$ cat src/rtl/mul_div_unit_pkg.sv
// Shared definitions for the HI/LO multiply/divide unit: op codes, FSM states, datapath width.
// The divider is built only when MDU_DIV_EN is defined.
package mul_div_unit_pkg;

  localparam int MDU_W = 32;

  typedef enum logic [2:0] {
    MDU_MULT  = 3'd0,
    MDU_MULTU = 3'd1,
    MDU_DIV   = 3'd2,
    MDU_DIVU  = 3'd3,
    MDU_MTHI  = 3'd4,
    MDU_MTLO  = 3'd5
  } mdu_op_e;

  typedef enum logic [1:0] {
    ST_IDLE = 2'd0,
    ST_PREP = 2'd1,
    ST_RUN  = 2'd2,
    ST_FIX  = 2'd3
  } mdu_state_e;

  // Magnitude of a possibly signed operand; 2^31 still fits in 32 unsigned bits.
  function automatic logic [MDU_W-1:0] mdu_mag(input logic [MDU_W-1:0] v, input logic sgn);
    mdu_mag = (sgn && v[MDU_W-1]) ? (~v + 32'd1) : v;
  endfunction

endpackage

$ cat src/rtl/mul_div_unit_iter_core.sv
// Combinational ITER_BITS-step slice: shift-add multiply or restoring shift-subtract divide
// on a 64-bit accumulator. The divide path exists only when MDU_DIV_EN is defined.
module mdu_iter_core
  import mul_div_unit_pkg::*;
#(
  parameter int ITER_BITS = 1
) (
`ifdef MDU_DIV_EN
  input  logic               is_div_i,
`endif
  input  logic [MDU_W-1:0]   opnd_i,
  input  logic [2*MDU_W-1:0] acc_i,
  output logic [2*MDU_W-1:0] acc_o
);

  logic [2*MDU_W-1:0] acc_s;
  logic [MDU_W:0]     sum_s;

  always_comb begin
    acc_s = acc_i;
    sum_s = '0;
    for (int i = 0; i < ITER_BITS; i++) begin
`ifdef MDU_DIV_EN
      if (is_div_i) begin
        // acc = {remainder, dividend bits still to shift in}; quotient bits enter at the LSB.
        sum_s = acc_s[2*MDU_W-1:MDU_W-1] - {1'b0, opnd_i};
        if (!sum_s[MDU_W]) begin
          acc_s = {sum_s[MDU_W-1:0], acc_s[MDU_W-2:0], 1'b1};
        end else begin
          acc_s = {acc_s[2*MDU_W-2:0], 1'b0};
        end
      end else begin
        sum_s = {1'b0, acc_s[2*MDU_W-1:MDU_W]} + (acc_s[0] ? {1'b0, opnd_i} : 33'd0);
        acc_s = {sum_s, acc_s[MDU_W-1:1]};
      end
`else
      sum_s = {1'b0, acc_s[2*MDU_W-1:MDU_W]} + (acc_s[0] ? {1'b0, opnd_i} : 33'd0);
      acc_s = {sum_s, acc_s[MDU_W-1:1]};
`endif
    end
    acc_o = acc_s;
  end

endmodule

$ cat src/rtl/mul_div_unit.sv
// Iterative HI/LO multiply/divide unit: FSM, sign handling and HI/LO registers.
// Define MDU_DIV_EN to build DIV/DIVU; otherwise those codes are ignored like unknown ops.
module mul_div_unit
  import mul_div_unit_pkg::*;
#(
  parameter int ITER_BITS = 1
) (
  input  logic             clk_i,
  input  logic             reset_i,
  input  logic             start_i,
  input  logic [2:0]       op_i,
  input  logic [MDU_W-1:0] a_i,
  input  logic [MDU_W-1:0] b_i,
  input  logic             cancel_i,
  output logic             busy_o,
  output logic             done_o,
  output logic [MDU_W-1:0] hi_o,
  output logic [MDU_W-1:0] lo_o
);

  localparam int N = MDU_W / ITER_BITS;

  mdu_state_e         state_q, state_d;
  logic [2:0]         op_q, op_d;
  logic [MDU_W-1:0]   a_q, a_d, b_q, b_d, opnd_q, opnd_d;
  logic [2*MDU_W-1:0] acc_q, acc_d, core_acc_s, prod_s;
  logic [5:0]         cnt_q, cnt_d;
  logic [MDU_W-1:0]   hi_q, hi_d, lo_q, lo_d;
  logic               done_q, done_d;
  logic               signed_s, is_div_s, neg_s;

  assign signed_s = (op_q == MDU_MULT) || (op_q == MDU_DIV);
  assign neg_s    = signed_s && (a_q[MDU_W-1] ^ b_q[MDU_W-1]);
  assign prod_s   = neg_s ? (~acc_q + 64'd1) : acc_q;

`ifdef MDU_DIV_EN
  logic [MDU_W-1:0] quo_s, rem_s;
  assign is_div_s = (op_q == MDU_DIV) || (op_q == MDU_DIVU);
  assign quo_s    = neg_s ? (~acc_q[MDU_W-1:0] + 32'd1) : acc_q[MDU_W-1:0];
  // Remainder follows the dividend's sign.
  assign rem_s    = (signed_s && a_q[MDU_W-1]) ? (~acc_q[2*MDU_W-1:MDU_W] + 32'd1)
                                               : acc_q[2*MDU_W-1:MDU_W];
`else
  assign is_div_s = 1'b0;
`endif

  mdu_iter_core #(.ITER_BITS(ITER_BITS)) u_core (
`ifdef MDU_DIV_EN
    .is_div_i (is_div_s),
`endif
    .opnd_i   (opnd_q),
    .acc_i    (acc_q),
    .acc_o    (core_acc_s)
  );

  // Next-state logic: op acceptance, operand preparation, iteration and result fix-up.
  always_comb begin
    state_d = state_q;
    op_d    = op_q;
    a_d     = a_q;
    b_d     = b_q;
    opnd_d  = opnd_q;
    acc_d   = acc_q;
    cnt_d   = cnt_q;
    hi_d    = hi_q;
    lo_d    = lo_q;
    done_d  = 1'b0;
    if (cancel_i) begin
      state_d = ST_IDLE;
    end else begin
      case (state_q)
        ST_IDLE: begin
          if (start_i) begin
            case (op_i)
              MDU_MTHI: hi_d = a_i;
              MDU_MTLO: lo_d = a_i;
`ifdef MDU_DIV_EN
              MDU_MULT, MDU_MULTU, MDU_DIV, MDU_DIVU: begin
`else
              MDU_MULT, MDU_MULTU: begin
`endif
                op_d    = op_i;
                a_d     = a_i;
                b_d     = b_i;
                state_d = ST_PREP;
              end
              default: state_d = ST_IDLE;
            endcase
          end else begin
            state_d = ST_IDLE;
          end
        end
        ST_PREP: begin
          if (is_div_s) begin
            opnd_d = mdu_mag(b_q, signed_s);
            acc_d  = {32'd0, mdu_mag(a_q, signed_s)};
          end else begin
            opnd_d = mdu_mag(a_q, signed_s);
            acc_d  = {32'd0, mdu_mag(b_q, signed_s)};
          end
          cnt_d   = 6'd0;
          state_d = ST_RUN;
        end
        ST_RUN: begin
          acc_d = core_acc_s;
          cnt_d = cnt_q + 6'd1;
          if (cnt_q == 6'(N - 1)) begin
            state_d = ST_FIX;
          end else begin
            state_d = ST_RUN;
          end
        end
        ST_FIX: begin
`ifdef MDU_DIV_EN
          if (is_div_s) begin
            if (b_q == 32'd0) begin
              hi_d = a_q;
              lo_d = 32'hFFFF_FFFF;
            end else begin
              hi_d = rem_s;
              lo_d = quo_s;
            end
          end else begin
            {hi_d, lo_d} = prod_s;
          end
`else
          {hi_d, lo_d} = prod_s;
`endif
          done_d  = 1'b1;
          state_d = ST_IDLE;
        end
        default: state_d = ST_IDLE;
      endcase
    end
  end

  // State and HI/LO registers with synchronous reset.
  always_ff @(posedge clk_i) begin
    if (reset_i) begin
      state_q <= ST_IDLE;
      op_q    <= 3'd0;
      a_q     <= 32'd0;
      b_q     <= 32'd0;
      opnd_q  <= 32'd0;
      acc_q   <= 64'd0;
      cnt_q   <= 6'd0;
      hi_q    <= 32'd0;
      lo_q    <= 32'd0;
      done_q  <= 1'b0;
    end else begin
      state_q <= state_d;
      op_q    <= op_d;
      a_q     <= a_d;
      b_q     <= b_d;
      opnd_q  <= opnd_d;
      acc_q   <= acc_d;
      cnt_q   <= cnt_d;
      hi_q    <= hi_d;
      lo_q    <= lo_d;
      done_q  <= done_d;
    end
  end

  assign busy_o = (state_q != ST_IDLE);
  assign done_o = done_q;
  assign hi_o   = hi_q;
  assign lo_o   = lo_q;

endmodule
$ cat config.mk
export PLATFORM = asap7
export DESIGN_NAME = mul_div_unit
export DESIGN_NICKNAME = d
export VERILOG_FILES = /design/src/rtl/mul_div_unit_pkg.sv /design/src/rtl/mul_div_unit_iter_core.sv /design/src/rtl/mul_div_unit.sv
export SDC_FILE = /design/constraint.sdc
export NUM_CORES = 1
export LEC_CHECK = 0
export ABC_AREA = 1
export BUFFER_PORTS_ARGS = -buffer_cell BUFx4_ASAP7_75t_R
export CAP_MARGIN = 5
export CORE_ASPECT_RATIO = 0.6
export CORE_UTILIZATION = 30
export CORNER = TC
export DETAILED_ROUTE_END_ITERATION = 7
export SLEW_MARGIN = 30
export SYNTH_ARGS = -nofsm -noshare
export SYNTH_HDL_FRONTEND = slang
export SYNTH_HIERARCHICAL = 1
export SYNTH_MINIMUM_KEEP_SIZE = 0
export SYNTH_SLANG_ARGS = --single-unit
$ cat constraint.sdc
# times in ps, capacitances in fF
create_clock -name clk_i -period 500 [get_ports clk_i]
set_input_delay 50 -clock clk_i [delete_from_list [all_inputs] [get_ports clk_i]]
set_output_delay 50 -clock clk_i [all_outputs]
set_load 1 [all_outputs]
==> results list <==
- Core Footprint: 968.0 um2
- CTS Root Cell: BUFx8_ASAP7_75t_R
* Maximum number of pins on one net before global-route repair: 108
- In this run the number of H-tree levels came out at 1.
* Max Clock Skew: 9.132 ps
- Final Hold Fails: 0
* Result of the run: finished, final reports clean
- Syn_nets: 2657
* Simple-gate portion of the synthesized area: 30.70%
* Top FF cell, synth: DFFHQNx1_ASAP7_75t_R
* Slew HR: 29.58%
- In this run the worst path has a maximum fanout of 37.
* Min Clock Period, post-route: 476.8 ps
- Leakage component of the power: 318.3 nW
* Fin Setup TNS: 0 ps
- Critical path launch point type: register
- DFFHQNx1_ASAP7_75t_R takes more of the synthesized area than any other cell.
- Cells with a size suffix above 1 make up 29.30% of the layout.
* Chain of cells forming the critical path: INVx3, BUFx6f, AOI21x1, INVx1, NAND2x2, NOR2x2, AND2x2, AOI21x1, NAND2x1, INVx1, NAND2x1, OAI21x1, NAND2x2, AO22x1, AND2x2
- Wire length of the first global-routing pass: 12250 um
* M4 wire length: 1380 um
* Proportion of register bits with asynchronous set or reset after synthesis: 0%
- Data arrival time of the worst path: 551 ps
* CP Class: reg2reg
- Transition time at the pin with the least slew margin: 225.3 ps
- Number of design rule violations left after detail routing: 0
- Cell Count, Final, Fillers Out: 2899
- Chip width: 42.35 um
* Hold Crit Class: in2reg
* Maximum achievable frequency: 2097 MHz
* Cell count after placement: 2814
- Wires add up to 8666 um.
- After synthesis, the largest family of logic cells by area is simple AND/OR/NAND/NOR gates.
- At the end of the flow, the number of nets in the layout was 2739.
- Input and output buffers added on the ports amount to 136.
- Number of routed nets with antenna violations: 0
- Slowest Stage Delay on Critical Path: 73 ps
- Share of the synthesized area in the top cell type: 23.38%
- Summing the sequential cell areas from Yosys gives 23.38% of the chip area.
- WL/cell: 2.989 um
- Total net switching power: 0.3524 mW
* Synth Cell Area: 293.1 um2
* M3 wirelength from detailed routing: 3088 um
- Area growth, synth to finish: 7.024%
- Counting the buffers created by CTS gives 15.
- Clock tree sinks: 235
- Total Die Area: 0.001110 mm2
- For this design, the slowest cell found on the critical path is DFFHQNx1_ASAP7_75t_R.
- Summing the areas of all compound-gate instances in the mapped netlist gives 30.03% of the synthesized area.
- Global routing used 9.152% of the available tracks across all layers.
- The via count of the first global-routing pass came to 18710.
- For this configuration, the core starts out at a cell density of 30.28%.
* Resize count post-CTS: 0
- Cell internal power was estimated by the tool at 0.9023 mW.
- During synthesis, Yosys emitted a total of 33 warnings.
* Synthesized area per cell: 0.1134 um2
- Remaining global-route overflow: 0
* Clock share of power: 38.2%
* Number of iterations in the first detailed-routing pass: 4
* Number of diodes: 0
* Number of violations reported at the end of detailed-routing iteration 0: 367
* Via density per instance: 7.745
- # IOs: 137
- Max-slew violation count: 0
- Setup repair after global routing missed its margin: no
- Setup violations remaining at the end of the flow were counted as 0.
- Post-CTS timing repair inserted 0 buffers for setup.
* Required arrival time at the worst endpoint: 574 ps
- Maximum VDD drop: 2.129 mV
- Hold Buf Count CTS: 52
- Of the total power, combinational logic draws 15.2%.
- TritonCTS clock tree: built
* Final non-filler cell area: 313.7 um2
* Top post-synthesis cells by area: DFFHQNx1_ASAP7_75t_R 23%, NAND2x1_ASAP7_75t_R 10%, AOI21x1_ASAP7_75t_R 10%, NOR2x1_ASAP7_75t_R 6.6%, OAI21x1_ASAP7_75t_R 5.7%
* Placed cell areas: 302.1 um2
* Count of mapped cells out of synthesis: 2585
- Worst-path clk slew: 21 ps
- Most common cell after layout, fill and taps aside: INVx1_ASAP7_75t_R
* XOR/XNOR Fraction of Synth Area: 4.800%
* Clk Latency, worst-skew pair: 90 ps
- Maximum Capacitance Violations: 0
- Sequential cells burn 46.6% of the power.
- Before CTS, the worst setup slack after placement is 39.94 ps.
- Site row count: 89
- Die height: 26.21 um
* Final HPWL from detailed placement: 7117 um
* Number of vias in the routed layout: 22450
- In this run switching power makes up 28.08% of total power.
* Endpoint type of the worst setup path: register
- Cell Pwr Density: 4001 mW/mm2
- Detailed-routing wirelength on M2: 4083 um
- Of the available clock period, the critical path in the final layout requires 95.35%.
- The congestion estimate from routability-driven global placement came to 0.6300.
* Max clock buf depth: 3
* Count of unique library cells instantiated by Yosys: 40
* Setup ws final: 23.24 ps
- Summing the areas of all fa, ha and maj instances in the mapped netlist gives 0.06964% of the synthesized area.
- Flip-flop and latch count after synthesis: 235
- Leading cell types in the layout, fill and taps excluded: 370 x INVx1_ASAP7_75t_R, 343 x NAND2x1_ASAP7_75t_R, 252 x AOI21x1_ASAP7_75t_R, 235 x DFFHQNx1_ASAP7_75t_R, 222 x NOR2x1_ASAP7_75t_R
==> routing by layer <==
layer	share of wire (%)	up-vias	track usage (%)
M7	0	-	0
M6	0	0	0
M5	1.3	0	0.6164
M4	16	126	5.145
M3	36	1434	13.30
M2	47	12460	26.20
M1	-	8436	-
==> layout make-up <==
cell class | count | area [um2]
Fill cell | 4582 | 654.3
Multi-Input combinational cell | 1793 | 192.3
Sequential cell | 235 | 68.53
Timing Repair Buffer | 223 | 21.67
Inverter | 399 | 17.96
Tap cell | 223 | 6.503
Clock buffer | 21 | 5.759
Clock inverter | 5 | 1.021
==> worst max-delay path: cells and delay by family, from the launching register on <==
| family | cells | cell delay, ps |
|---|---|---|
| simple gates | 7 | 141 |
| compound gates | 4 | 84 |
| flops | 1 | 73 |
| buf+inv | 4 | 122 |
==> cell usage after synthesis (4+ instances only) <==
library cell          count
DFFHQNx1_ASAP7_75t_R    235
XNOR2x2_ASAP7_75t_R      27
AOI21x1_ASAP7_75t_R     252
NOR2x2_ASAP7_75t_R       30
AOI221x1_ASAP7_75t_R      5
AO21x1_ASAP7_75t_R      138
AND4x1_ASAP7_75t_R       12
OAI21x1_ASAP7_75t_R     142
INVx3_ASAP7_75t_R         4
AND2x4_ASAP7_75t_R        4
OR2x2_ASAP7_75t_R         8
OR4x1_ASAP7_75t_R         7
INVx2_ASAP7_75t_R        22
NAND3x2_ASAP7_75t_R       4
OA21x2_ASAP7_75t_R      161
OR3x1_ASAP7_75t_R        23
AO22x1_ASAP7_75t_R       32
BUFx12f_ASAP7_75t_R      11
NAND2x1_ASAP7_75t_R     343
XOR2x2_ASAP7_75t_R       52
NAND2x2_ASAP7_75t_R      58
XOR2x1_ASAP7_75t_R        4
XNOR2x1_ASAP7_75t_R       4
AND2x2_ASAP7_75t_R       92
NAND3x1_ASAP7_75t_R      53
NOR2x1_ASAP7_75t_R      222
BUFx2_ASAP7_75t_R       116
BUFx3_ASAP7_75t_R        24
INVx1_ASAP7_75t_R       373
OA211x2_ASAP7_75t_R      68
NOR3x1_ASAP7_75t_R        7
AND3x1_ASAP7_75t_R       39
BUFx6f_ASAP7_75t_R        6
==> kinds of logic after synthesis <==
group           after synthesis
xor+xnor                     87
simple gates                904
fa+ha+maj                     1
flops                       235
compound gates              801
buf+inv                     557
==> flip-flops by register name (all words and copies together), names as in the netlist <==
name	cells
lo_o	32
b_q	32
done_o	1
op_q	2
acc_q	64
state_q	2
opnd_q	32
cnt_q	6
a_q	32
hi_o	32
==> final timing paths <==
check | slack, ps | startpoint | to | depth (start not counted)
worst max-delay path | 23 | acc_q[0] | acc_q[61] | 15
worst min-delay path | 5 | a_i[19] | hi_o[19] | 3
worst max register to register | 23 | acc_q[0] | acc_q[61] | 15
worst min register to register | 54 | lo_o[0] | lo_o[0] | 1
==> metrics by stage <==
stage	power [mW]	utilization, %	hold slack (ps)
2_1_floorplan	0.7425	-	51.38
3_3_place_gp	0.7876	31.21	53.06
3_5_place_dp	0.7876	31.21	54.20
4_1_cts	1.256	32.30	0.5962
5_1_grt	1.282	32.41	2.618
6_report	1.255	32.41	4.622
==> power by group through the flow <==
stage / Combinational [mW] / Sequential, mW / Clock, mW
finish: 0.191 / 0.585 / 0.479
global route: 0.200 / 0.584 / 0.497
CTS: 0.190 / 0.586 / 0.481
detailed placement: 0.182 / 0.605 / 0
global placement: 0.182 / 0.605 / 0
floorplan: 0.141 / 0.601 / 0
(Power assumes the default switching activity.)
